## src/rtl/entity_list_builder.sv

```systemverilog
// entity_list_builder
// Walks the object map cell by cell in row-major order and builds the entity
// table for one frame. Each cell becomes one background entry written at the
// cell index. A moving object (type >= 4) also gets a foreground entry, which
// is appended after the COLS*ROWS background entries.
//
// Ports
//   clk, reset          clock; asynchronous active-high reset
//   next_screen         arm a rebuild (latched if it arrives while a build runs)
//   new_state           game state committed; starts an armed build
//   address_read_om     object-map read address (= current cell index)
//   data_read_om        map word one cycle after address: {type[2:0], shift[5:0], dir[1:0]}
//   address_write_ent   entity-table write address
//   data_write_ent      {code[2:0], row_px, col_px}
//   wren                entity-table write strobe
//   entities_number     entries written in the current or last frame
//   busy                high from ARMED through the final write
//   done                one-cycle pulse after the last write
//   overflow            sticky per frame: a foreground entry was dropped
//   state_dbg           current FSM state encoding
//
// Handshake: there is no back-pressure. Each wren cycle is one complete write
// that the entity table accepts unconditionally; data_read_om is trusted one
// cycle after address_read_om is presented.
module entity_list_builder #(
  parameter int COLS   = 10,
  parameter int ROWS   = 10,
  parameter int CELL   = 48,
  parameter int POS_W  = 9,
  parameter int ENT_AW = 8,
  parameter int MAP_AW = 7
) (
  input  logic                   clk,
  input  logic                   reset,
  input  logic                   next_screen,
  input  logic                   new_state,
  output logic [MAP_AW-1:0]      address_read_om,
  input  logic [10:0]            data_read_om,
  output logic [ENT_AW-1:0]      address_write_ent,
  output logic [3+2*POS_W-1:0]   data_write_ent,
  output logic                   wren,
  output logic [ENT_AW-1:0]      entities_number,
  output logic                   busy,
  output logic                   done,
  output logic                   overflow,
  output logic [2:0]             state_dbg
);

  localparam int NCELLS = COLS * ROWS;

  typedef enum logic [2:0] {
    IDLE    = 3'd0,
    ARMED   = 3'd1,
    READ    = 3'd2,
    EMIT_BG = 3'd3,
    EMIT_FG = 3'd4,
    FINISH  = 3'd5
  } state_t;

  state_t              state_q, state_d;
  logic [MAP_AW-1:0]   cell_q, row_q, col_q;
  logic [ENT_AW-1:0]   ent_q;
  logic                ovf_q;
  logic                rearm_q;
  logic [10:0]         word_q;

  logic [10:0]         word;
  logic [2:0]          typ;
  logic [1:0]          dir;
  logic [POS_W-1:0]    shamt;
  logic [POS_W-1:0]    base_row, base_col;
  logic [POS_W-1:0]    srow, scol;
  logic [2:0]          single_code;
  logic                last_cell;
  logic                start, advance, fg_write, drop;

  // The map word is only guaranteed in the cycle after READ, so the
  // foreground cycle works from the copy captured during EMIT_BG.
  assign word  = (state_q == EMIT_FG) ? word_q : data_read_om;
  assign typ   = word[10:8];
  assign dir   = word[1:0];
  assign shamt = POS_W'(word[7:2]);

  assign base_row = POS_W'(row_q * CELL);
  assign base_col = POS_W'(col_q * CELL);

  // Offsets wrap modulo 2^POS_W by construction of the POS_W-bit adders.
  always_comb begin
    srow = base_row;
    scol = base_col;
    case (dir)
      2'b00:   scol = base_col - shamt;
      2'b01:   scol = base_col + shamt;
      2'b10:   srow = base_row - shamt;
      default: srow = base_row + shamt;
    endcase
  end

  always_comb begin
    case (typ)
      3'd0:    single_code = 3'b000;
      3'd1:    single_code = 3'b100;
      3'd2:    single_code = 3'b011;
      default: single_code = 3'b101;
    endcase
  end

  assign last_cell = (cell_q == MAP_AW'(NCELLS - 1));

  always_comb begin
    state_d           = state_q;
    wren              = 1'b0;
    address_write_ent = '0;
    data_write_ent    = '0;
    start             = 1'b0;
    advance           = 1'b0;
    fg_write          = 1'b0;
    drop              = 1'b0;
    case (state_q)
      IDLE:  if (next_screen) state_d = ARMED;
      ARMED: if (new_state) begin
        state_d = READ;
        start   = 1'b1;
      end
      READ:  state_d = EMIT_BG;
      EMIT_BG: begin
        wren              = 1'b1;
        address_write_ent = ENT_AW'(cell_q);
        if (typ < 3'd4) begin
          data_write_ent = {single_code, srow, scol};
          advance        = 1'b1;
        end else begin
          data_write_ent = {(typ >= 3'd6) ? 3'b100 : 3'b000, base_row, base_col};
          state_d        = EMIT_FG;
        end
      end
      EMIT_FG: begin
        // The last table slot is never used, so the count stays below ENT_DEPTH.
        if (ent_q != '1) begin
          wren              = 1'b1;
          address_write_ent = ent_q;
          data_write_ent    = {(typ == 3'd4 || typ == 3'd7) ? 3'b010 : 3'b001, srow, scol};
          fg_write          = 1'b1;
        end else begin
          drop = 1'b1;
        end
        advance = 1'b1;
      end
      FINISH: state_d = (rearm_q || next_screen) ? ARMED : IDLE;
      default: state_d = IDLE;
    endcase
    if (advance) state_d = last_cell ? FINISH : READ;
  end

  always_ff @(posedge clk or posedge reset) begin
    if (reset) begin
      state_q <= IDLE;
      cell_q  <= '0;
      row_q   <= '0;
      col_q   <= '0;
      ent_q   <= '0;
      ovf_q   <= 1'b0;
      rearm_q <= 1'b0;
      word_q  <= '0;
    end else begin
      state_q <= state_d;
      if (state_q == EMIT_BG) word_q <= data_read_om;

      if (start) begin
        cell_q <= '0;
        row_q  <= '0;
        col_q  <= '0;
        ent_q  <= ENT_AW'(NCELLS);
        ovf_q  <= 1'b0;
      end else begin
        if (advance && !last_cell) begin
          cell_q <= cell_q + 1'b1;
          if (col_q == MAP_AW'(COLS - 1)) begin
            col_q <= '0;
            row_q <= row_q + 1'b1;
          end else begin
            col_q <= col_q + 1'b1;
          end
        end
        if (fg_write) ent_q <= ent_q + 1'b1;
        if (drop)     ovf_q <= 1'b1;
      end

      // A request during an active build is held and re-arms after FINISH.
      if (state_q == FINISH)
        rearm_q <= 1'b0;
      else if (next_screen && (state_q == READ || state_q == EMIT_BG || state_q == EMIT_FG))
        rearm_q <= 1'b1;
    end
  end

  assign address_read_om = cell_q;
  assign entities_number = ent_q;
  assign overflow        = ovf_q;
  assign done            = (state_q == FINISH);
  assign busy            = (state_q == ARMED) || (state_q == READ) ||
                           (state_q == EMIT_BG) || (state_q == EMIT_FG);
  assign state_dbg       = state_q;

endmodule

```

## config.mk

```make
export PLATFORM = ihp-sg13g2
export DESIGN_NAME = entity_list_builder
export DESIGN_NICKNAME = d
export VERILOG_FILES = /design/src/rtl/entity_list_builder.sv
export SDC_FILE = /design/constraint.sdc
export NUM_CORES = 1
export LEC_CHECK = 0
export BUFFER_PORTS_ARGS = -buffer_cell sg13g2_buf_2
export CAP_MARGIN = 20
export CORE_MARGIN = 20
export CORE_UTILIZATION = 48
export DETAILED_ROUTE_END_ITERATION = 16
export HOLD_SLACK_MARGIN = 0.15
export PLACE_DENSITY = 0.66
export SYNTH_ARGS = -nofsm -noshare
export SYNTH_HDL_FRONTEND = slang
export SYNTH_SLANG_ARGS = --single-unit
```

## constraint.sdc

```tcl
create_clock -name clk -period 2.6 [get_ports clk]
set_input_delay 0.26 -clock clk [delete_from_list [all_inputs] [get_ports clk]]
set_output_delay 0.26 -clock clk [all_outputs]
set_load 0.01 [all_outputs]
```

==> Yosys cells after proc, flatten, opt, wreduce, memory -nomap -nowiden <==
Cells that the tools add are included.
{ "totals": {"latch_bits": 0, "inputBits": 15, "n_memories": 0, "mem_bits_rw": 0, "romBits": 0, "register_bits": 45, "output_inout_bits": 51} }
{ "op_classes": {"n_eq_ne": 18, "bitwise": 0, "n_lt_le_gt_ge": 2, "reduce_logical": 21, "n_div": 0, "muxes": 41, "shift": 0, "mul": 2, "n_addsub": 8} }
{ "op_table": {"columns": ["operator", "n"], "rows": [
  ["$mux W7", 8],
  ["$pmux W21 S2", 1],
  ["$pmux W9 S2", 2],
  ["$mux W8", 3],
  ["$add A7 B1 Y7 const B", 3],
  ["$mux W21", 1],
  ["$mux W20", 1],
  ["$add A9 B6 Y9", 2],
  ["$mux W3", 6],
  ["$pmux W3 S6", 1],
  ["$sub A9 B6 Y9", 2],
  ["$pmux W8 S2", 1],
  ["$mul A7 B2 Y5 const B", 2],
  ["$eq A3 B3 Y1 const B", 4],
  ["$mux W1", 12],
  ["$mux W11", 1],
  ["$reduce_bool A2 Y1", 5],
  ["$eq A3 B2 Y1 const B", 3],
  ["$ne A3 B3 Y1 const B", 3],
  ["$pmux W3 S3", 1],
  ["$add A8 B1 Y8 const B", 1],
  ["$ne A8 B8 Y1 const B", 1],
  ["$eq A7 B4 Y1 const B", 1],
  ["$eq A7 B7 Y1 const B", 1],
  ["16 further kinds", 26]
]} }

==> Depth between registers and ports, before layout <==
Gate-level depths: netlist of the first run.
{ "depth": {"ltp_word": 8, "ltp_mapped": 11, "mapped_depth_nobuf": 7} }

==> Worst setup path after synthesis of the first run <==
OpenSTA, ideal clock, no wires.
{ "synth_timing": {"path_kind": "register to output", "from": "register state_q[2], in the netlist state_dbg[2]", "to": "output port data_write_ent[5]", "n_path_buf": 3, "slack_ps": 938, "required_time_ps": 2340, "arrival_time_ps": 1402, "path_stages_with_launch": 11, "path_cell_list": "dfrbpq_1 -> buf_16 -> nor2b_2 -> buf_8 -> nand3_1 -> a221oi_1 -> buf_4 -> a221oi_1 -> mux2_1 -> xor2_1 -> o21ai_1"} }
{ "synth_via": {"elab_chain_cells": 6, "word_cells_on_any_way": 12, "cone_classes": "add/sub (2); order compare (1); eq/ne (3); mux (5); reduce/logical (1)"} }
{ "synth_lines": {"columns": ["item", "line", "source"], "rows": [
  ["from (decl)", "60", "state_t state_q, state_d;"],
  ["from (signal assigned)", "166", "state_q <= state_d;"],
  ["$eq A3 B3 Y1", "79, 119", null],
  ["$mux W11", "79", "assign word = (state_q == EMIT_FG) ? word_q : data_read_om;"],
  ["$add A9 B6 Y9 (tied with other cells)", "93", "2'b01: scol = base_col + shamt;"],
  ["$pmux W9 S2", "91", "case (dir)"],
  ["$mux W20 / $mux W21 (equally long branches)", "139, 129", null],
  ["$pmux W21 S2 *", "119", "case (state_q)"],
  ["to (decl)", "40", "output logic [3+2*POS_W-1:0] data_write_ent,"]
]} }
Every way passes the cells marked *; elsewhere a longest branch is shown, timed or not.

==> Final worst setup path of the first run <==
{ "layout_timing": {"from": "register state_q[1], in the netlist state_dbg[1]", "to": "output port data_write_ent[14]"} }
{ "layout_via": {"elab_chain_cells": 7, "word_cells_on_any_way": 14, "cone_classes": "add/sub (2); order compare (1); eq/ne (4); mux (5); reduce/logical (2)"} }
{ "layout_lines": {"columns": ["item", "line"], "rows": [
  ["parallel branches: the longest is 6 deep, another holds $add A9 B6 Y9", null],
  ["$pmux W21 S2 *", "119"]
]} }
Every way passes the cells marked *.

==> results of run 1 <==
==> worst max-delay path: cells and delay by family, from the launching register on <==
family	cells	cell delay, ps
AO/OA/AOI/OAI	3	480
buffers and inverters	3	430
flip-flops	1	190
AND/OR/NAND/NOR	4	720
==> where the power goes <==
group	total [mW]	internal (mW)	switching [mW]
sequential	1.20	1.09	0.105
clock	0.284	0.133	0.151
combinational	0.852	0.361	0.491
==> final cells by class <==
type | count | area (µm²) | area share, %
Multi-Input combinational cell | 373 | 3870 | 54.4
Sequential cell | 43 | 2110 | 29.6
Timing Repair Buffer | 99 | 836 | 11.8
Inverter | 24 | 136 | 1.92
Clock buffer | 9 | 131 | 1.84
Clock inverter | 5 | 27.2 | 0.383
==> Yosys cell counts (12+ instances only) <==
cell type and count:
inv_1 23, a22oi_1 24, a221oi_1 13, buf_1 22
xnor2_1 16, nor2b_1 12, nand2_1 42, and2_1 16
nor3_1 17, nand2b_1 16, nand3_1 12, mux2_1 15
xor2_1 29, o21ai_1 36, dfrbpq_1 43, a21oi_1 16
nor2_1 58
==> kinds of logic after synthesis <==
group           share of synthesized area, %
xor+xnor                                10.0
mux                                     4.75
buf+inv                                 8.48
compound gates                          16.7
simple gates                            27.8
flops                                   32.3
==> layer usage <==
metal / track usage [%] / share of wire (%) / vias up
Metal1: - / - / 1814
Metal2: 20.5 / 53 / 1575
Metal3: 12.1 / 43 / 103
Metal4: 0 / 3.9 / 2
Metal5: 0 / 0.036 / -
==> how the worst max path moves through the flow <==
stage	startpoint	endpoint	slack [ps]	cells after the start
4_1_cts	state_dbg[1]	data_write_ent[14]	250	10
3_5_place_dp	state_dbg[1]	data_write_ent[14]	510	10
6_report	state_dbg[1]	data_write_ent[14]	290	10
5_1_grt	state_dbg[1]	data_write_ent[14]	40	10
2_1_floorplan	state_dbg[2]	data_write_ent[5]	940	10
3_3_place_gp	state_dbg[1]	data_write_ent[14]	560	10
==> sequential cells by signal, indices dropped and copies added (netlist names) <==
name,count
address_read_om,7
col_q,7
entities_number,8
overflow,1
rearm_q,1
row_q,5
state_dbg,3
word_q,11
==> flow_summary.json, run 1 <==
{
  "nFillCells": 821,
  "routabilityCongestion": 0.526,
  "report.final.slew_viol_count": 0,
  "grt_antenna_before_repair": 0,
  "maxCapViolCount": 0,
  "taps": 0,
  "max_stage_delay_ps": 260,
  "final_common_cell": "buf_2",
  "drc": 0,
  "nets": 565,
  "worst-endpoint-required_ps": 2340,
  "grt_max_degree": 9,
  "cts_resized": 0,
  "synth.area.top_cells": "dfrbpq_1 32%, nor2_1 6.4%, xor2_1 6.4%",
  "portBuffers": 65,
  "synth_cells": 478,
  "setup.worst_path.start_class": "flop",
  "cts_tree": "done",
  "crit_chain": "buf_1, nor2_1, nand2_2, a21oi_1, a21oi_2, buf_1, nor2_1, nand4_1, a22oi_1, buf_2",
  "dr_wl_metal3_mm": 5.94,
  "ys_ff_latch": 43,
  "slowest_stage": "a21oi_1",
  "metal2_length_mm": 7.29,
  "core_area_mm2": 0.0132,
  "min_period_ps": 2310,
  "setup_viol": 0,
  "fp.dieW_um": 157,
  "syn-num-nets": 493,
  "std_cell_rows": 30,
  "antenna_cells": 0,
  "outcome": "completed",
  "slew_headroom_pct": 86.9,
  "yosysTopAreaCellShare_pct": 32.3,
  "design_area_mm2": 0.00711,
  "grt_pass1_wl_mm": 22.4,
  "min_period_over_period_pct": 88.7,
  "r2r-start": "state_dbg[1]",
  "hold_viol": 0,
  "cts-root-buf": "buf_4",
  "drtIter0Drc": 249,
  "grt_usage_pct": 7.90,
  "fin_worst_skew_ps": 6.54,
  "final_cells": 553,
  "hold_depth": 3,
  "start_util_pct": 49.6,
  "dr_total_vias": 3494,
  "firstDrtPassIters": 4,
  "ys.flop_type": "dfrbpq_1",
  "grt_pass1_vias": 3480,
  "place_area_mm2": 0.00695,
  "viasPerCell": 6.32,
  "r2r-end": "entities_number[3]",
  "area.growth.synth_to_final_pct": 8.84,
  "hold_start": "next_screen",
  "clock_path_buffers": 2,
  "layout-drive-gt1-share_pct": 15.0,
  "ys_warn_count": 1,
  "crit_fanout": 8,
  "ys_types": 36,
  "hp-class": "in -> reg",
  "ys_seq_area_share_pct": 32.3,
  "r2r_slack_ps": 710,
  "die_h_um": 157,
  "routedWlPerCell_um": 24.9,
  "hpwl_mm": 11.2,
  "drv_fanout": 0,
  "p_leak_nw": 400,
  "ir_drop_uv": 7610,
  "cts-buffers-inserted": 9,
  "hold_buffers": 0,
  "avgSynthCellArea_um2": 13.7,
  "tns_ps": 0,
  "synth_area_mm2": 0.00653,
  "worst_hold_path.endpoint": "rearm_q",
  "setup_ws_ps": 295,
  "clock-sinks": 43,
  "place_inst": 539,
  "totalPowerFinal_mw": 2.34,
  "cts.htree.levels": 3,
  "final_util_pct": 53.9,
  "die-area_mm2": 0.0245,
  "arrival_ps": 2050,
  "final_cell_mix": "65 x buf_2, 58 x nor2_1, 43 x dfrbpq_1",
  "grt_overflow": 0,
  "max_slew.worst_pin.slew_ps": 328,
  "rsz0062_at_grt": "false",
  "path_class": "reg -> out",
  "wirelength_mm": 13.8,
  "wl_metal4_um": 544,
  "postCtsSetupRepairBufs": 0,
  "io_pins": 66,
  "p_per_area_mw_per_mm2": 329,
  "ant_nets": 0,
  "pre_cts_slack_ps": 514,
  "end_kind": "output pin",
  "whs_ps": 228,
  "fmax_mhz": 434,
  "synth_area_leader_cell": "dfrbpq_1",
  "clock_latency_ps": 230,
  "r2r.worst_path.cells": 9,
  "cts.clk_slew.worst_paths_ps": 40
}
No activity file was read; power rests on OpenSTA's default activity.
==> run 2: changes to the inputs <==
Settings changed: REMOVE_ABC_BUFFERS set to 1, SLEW_MARGIN set to 25.
==> run 2 against run 1 <==
Against the previous run:
- die area stayed put
- combinational power is 0.9% lower
- clock skew is 0.78 ps higher
- critical endpoint is now data_write_ent[6]
- routed wire length is 1.8% lower
- sequential power hardly changed
- largest power group unchanged
- critical path depth is 2 lower
- non-clock buffer count is 2 higher
- power is 0.43% lower
- worst hold slack worse by 4.0 ps
- final cell count is 0.36% higher
- global-route usage is 0.30 points lower
==> flow_summary.json, run 2 (synthesis results as in run 1) <==
{
  "setup.worst_path.start_class": "flop",
  "end_kind": "output pin",
  "portBuffers": 65,
  "setup_viol": 0,
  "drtIter0Drc": 156,
  "cts.clk_slew.worst_paths_ps": 50,
  "hold_depth": 3,
  "nets": 567,
  "clock_path_buffers": 2,
  "r2r.worst_path.cells": 8,
  "path_class": "reg -> out",
  "ir_drop_uv": 10700,
  "r2r-end": "col_q[6]",
  "die_h_um": 157,
  "worst_hold_path.endpoint": "word_q[5]",
  "hpwl_mm": 10.9,
  "p_leak_nw": 407,
  "wirelength_mm": 13.5,
  "hold_start": "data_read_om[5]",
  "final_cell_mix": "65 x buf_2, 58 x nor2_1, 43 x dfrbpq_1",
  "clkPwrFrac_pct": 12.3,
  "arrival_ps": 1970,
  "r2r-start": "state_dbg[2]",
  "viasPerCell": 6.34,
  "worst-endpoint-required_ps": 2340,
  "largest_register_ffs": 11,
  "grt_pass1_vias": 3519,
  "maxCapViolCount": 0,
  "antenna_cells": 0,
  "rsz0062_at_grt": "false",
  "hp-class": "in -> reg",
  "drv_fanout": 0,
  "ant_nets": 0,
  "grt_overflow": 0,
  "grt_usage_pct": 7.60,
  "slew_headroom_pct": 83.1,
  "clock_latency_ps": 230,
  "switching_share_pct": 31.7,
  "hold_buffers": 0,
  "area.growth.synth_to_final_pct": 9.06,
  "cts_resized": 0,
  "grt_pass1_wl_mm": 21.6,
  "min_period_ps": 2230,
  "crit_fanout": 8,
  "routedWlPerCell_um": 24.4,
  "report.final.slew_viol_count": 0,
  "start_util_pct": 49.6,
  "p_int_mw": 1.59,
  "cts-root-buf": "buf_4",
  "seqPwrFrac_pct": 51.4,
  "p_sw_mw": 0.738,
  "postCtsSetupRepairBufs": 0,
  "taps": 0,
  "routabilityCongestion": 0.551,
  "hold_viol": 0,
  "drc": 0,
  "cts-buffers-inserted": 9,
  "firstDrtPassIters": 4,
  "grt_antenna_before_repair": 0,
  "multi_input_area_mm2": 0.00387,
  "layout-drive-gt1-share_pct": 15.0,
  "io_pins": 66,
  "regArea_mm2": 0.00211,
  "die-area_mm2": 0.0245,
  "clock-sinks": 43,
  "std_cell_rows": 30,
  "cts.htree.levels": 3,
  "p_per_area_mw_per_mm2": 327,
  "cts_tree": "done",
  "min_period_over_period_pct": 85.8,
  "outcome": "completed",
  "top_register": "word_q",
  "dr_total_vias": 3521,
  "core_area_mm2": 0.0132,
  "fp.dieW_um": 157,
  "max_slew.worst_pin.slew_ps": 423,
  "fmax_mhz": 448,
  "fin_worst_skew_ps": 7.32,
  "grt_max_degree": 9,
  "setup_ws_ps": 369,
  "comb_power_share_pct": 36.3,
  "nFillCells": 788,
  "final_common_cell": "buf_2",
  "pre_cts_slack_ps": 639,
  "r2r_slack_ps": 800,
  "tns_ps": 0
}
## run 2: metrics by stage
step           instances  power (mW)  utilization [%]  hold WS [ps]  cell area, µm²
6_report             555        2.33             54.0           224            7120
5_1_grt              555        2.48             54.0           216            7120
4_1_cts              555        2.34             54.0           216            7120
3_5_place_dp         541        2.05             52.9           297            6960
3_3_place_gp         541        2.04             52.9           291            6960
2_1_floorplan        440        1.74                -           271            6110
## run 2: cell type report
class | instances | area share, %
multi-input combinational | 373 | 54.3
sequential | 43 | 29.6
timing repair buffer | 101 | 12.0
inverter | 24 | 1.91
clock buffer | 9 | 1.83
clock inverter | 5 | 0.382
## run 2: worst max path at each step
stage / startpoint / end / slack [ps] / depth (start not counted)
floorplan: state_dbg[0] / col_q[6] / 580 / 7
detailed placement: state_dbg[2] / data_write_ent[6] / 640 / 8
CTS: state_dbg[2] / data_write_ent[6] / 380 / 8
global route: state_dbg[2] / data_write_ent[7] / 130 / 8
global placement: state_dbg[1] / data_write_ent[17] / 690 / 11
finish: state_dbg[2] / data_write_ent[6] / 370 / 8
## run 2: routing by layer
layer | routed length (µm) | track usage, % | part of all wire [%]
Metal2 | 6730 | 18.9 | 50
Metal4 | 534 | 0 | 3.9
Metal3 | 6270 | 12.3 | 46
Metal5 | 0 | 0 | 0
## run 2: power groups by stage
stage | registers [mW] | clock network, mW | logic (mW)
after floorplan | 1.22 | 0 | 0.527
after global placement | 1.20 | 0 | 0.837
after detailed placement | 1.21 | 0 | 0.847
after CTS | 1.20 | 0.292 | 0.851
after global routing | 1.21 | 0.319 | 0.946
final | 1.20 | 0.285 | 0.844
## run 2: critical path: stages, from the launching register on
cell	delay [ps]
dfrbpq_1	220
nor2b_2	220
nand3_1	190
a221oi_1	410
nor3_1	160
a221oi_1	210
xnor2_1	100
o21ai_1	110
buf_2	110
==> run 3: changes to the inputs <==
Settings changed: CELL_PAD_IN_SITES_DETAIL_PLACEMENT set to 0, CELL_PAD_IN_SITES_GLOBAL_PLACEMENT set to 1, PLACE_DENSITY 0.66 to 0.83.
==> run 3 against run 2 <==
Against the previous run:
- clock skew about the same
- critical path type unchanged
- flip-flop and latch count is the same
- global-route usage is essentially flat
- critical endpoint is now data_write_ent[17]
- highest routed layer unchanged
- sequential share of layout area is essentially flat
==> flow_summary.json, run 3 (synthesis results as in run 1) <==
{
  "design_area_mm2": 0.00712,
  "p_sw_mw": 0.744,
  "die_h_um": 157,
  "io_pins": 66,
  "drv_fanout": 0,
  "r2r-end": "entities_number[3]",
  "r2r-start": "state_dbg[1]",
  "hpwl_mm": 11.0,
  "p_leak_nw": 403,
  "pre_cts_slack_ps": 555,
  "grt_pass1_wl_mm": 21.5,
  "seqPwrFrac_pct": 51.4,
  "cts-root-buf": "buf_4",
  "fmax_mhz": 436,
  "grt_antenna_before_repair": 0,
  "viasPerCell": 6.28,
  "setup.worst_path.start_class": "flop",
  "worst_hold_path.endpoint": "rearm_q",
  "grt_pass1_vias": 3469,
  "p_per_area_mw_per_mm2": 328,
  "max_slew.worst_pin.slew_ps": 434,
  "clock-sinks": 43,
  "hold_start": "next_screen",
  "max_stage_delay_ps": 240,
  "setup_viol": 0,
  "end_kind": "output pin",
  "drc": 0,
  "r2r_slack_ps": 850,
  "r2r.worst_path.cells": 9,
  "cp.depth": 10,
  "setup_ws_ps": 305,
  "crit_family": "simple AND/OR/NAND/NOR gates",
  "largest_register_ffs": 11,
  "antenna_cells": 0,
  "nFillCells": 810,
  "hp-class": "in -> reg",
  "grt_max_degree": 9,
  "std_cell_rows": 30,
  "fin_worst_skew_ps": 7.53,
  "worst-endpoint-required_ps": 2340,
  "clock_latency_ps": 230,
  "clock_path_buffers": 2,
  "report.final.slew_viol_count": 0,
  "arrival_ps": 2040,
  "taps": 0,
  "clkPwrFrac_pct": 12.2,
  "portBuffers": 65,
  "postCtsSetupRepairBufs": 0,
  "hold_viol": 0,
  "path_class": "reg -> out",
  "crit_fanout": 8,
  "p_int_mw": 1.59,
  "start_util_pct": 49.6,
  "drtIter0Drc": 162,
  "wirelength_mm": 13.8,
  "cts_tree": "done",
  "routedWlPerCell_um": 24.9,
  "place_area_mm2": 0.00696,
  "area.growth.synth_to_final_pct": 9.09,
  "cts-buffers-inserted": 9,
  "min_period_ps": 2300,
  "fp.dieW_um": 157,
  "hold_depth": 3,
  "crit_chain": "nand3_1, nor3_1, a21oi_1, a21oi_2, buf_1, buf_1, nor2b_1, nand2b_1, nand4_1, buf_2",
  "cts.htree.levels": 3,
  "maxCapViolCount": 0,
  "comb_power_share_pct": 36.3,
  "switching_share_pct": 31.9,
  "firstDrtPassIters": 4,
  "slew_headroom_pct": 82.7,
  "tns_ps": 0,
  "outcome": "completed",
  "slowest_stage": "dfrbpq_1",
  "crit_top_cell": "buf_1",
  "grt_overflow": 0,
  "ir_drop_uv": 4550,
  "cts.clk_slew.worst_paths_ps": 50,
  "rsz0062_at_grt": "false",
  "nets": 567,
  "min_period_over_period_pct": 88.3,
  "die-area_mm2": 0.0245,
  "totalPowerFinal_mw": 2.33,
  "routabilityCongestion": 0.526,
  "worst-path-buf-inv": 3,
  "ant_nets": 0,
  "dr_total_vias": 3487,
  "core_area_mm2": 0.0132,
  "layout-drive-gt1-share_pct": 15.1,
  "grt_usage_pct": 7.60,
  "top_register": "word_q",
  "whs_ps": 233,
  "final_common_cell": "buf_2",
  "cts_resized": 0,
  "hold_buffers": 0,
  "final_cell_mix": "66 x buf_2, 58 x nor2_1, 43 x dfrbpq_1"
}
==> run 3: metal layers <==
metal	GRT usage (%)	vias to the layer above	routed length, µm
Metal5	0	-	0
Metal4	0	0	425
Metal3	11.6	75	6030
Metal2	19.7	1590	7370
Metal1	-	1822	-
==> run 3: layout make-up <==
cell class              count  area [µm²]  area share (%)
multi-input cells         373        3870            54.3
flip-flops and latches     43        2110            29.6
repair buffers            101         853            12.0
inverters                  24         136            1.91
clock buffers               9         131            1.83
clock inverters             5        27.2           0.382
==> run 3: worst max-delay path by stage <==
| stage | slack, ps | to | from |
|---|---|---|---|
| after floorplan | 580 | col_q[6] | state_dbg[0] |
| after global placement | 580 | data_write_ent[17] | entities_number[1] |
| after detailed placement | 550 | data_write_ent[17] | entities_number[1] |
| after CTS | 270 | data_write_ent[17] | entities_number[1] |
| after global routing | 40 | data_write_ent[17] | entities_number[1] |
| final | 300 | data_write_ent[17] | entities_number[1] |
==> run 3: power by group through the flow <==
stage,sequential (mW),combinational [mW],clock [mW]
finish,1.20,0.847,0.285
global route,1.22,0.939,0.313
CTS,1.20,0.852,0.292
detailed placement,1.21,0.845,0
global placement,1.21,0.833,0
floorplan,1.22,0.527,0
==> run 3: worst reg2reg max path: stages (launching register included) <==
cell	delay (ps)
dfrbpq_1	190
buf_1	140
nor2_1	160
nand2_2	160
a21oi_1	250
buf_1	220
and2_1	190
nand3_1	140
xor2_1	130
nor2_1	50
==> run 3: through the flow <==
step           util, %  std cells
2_1_floorplan        -        440
3_3_place_gp      52.9        541
3_5_place_dp      52.9        541
4_1_cts           54.1        555
5_1_grt           54.1        555
6_report          54.1        555
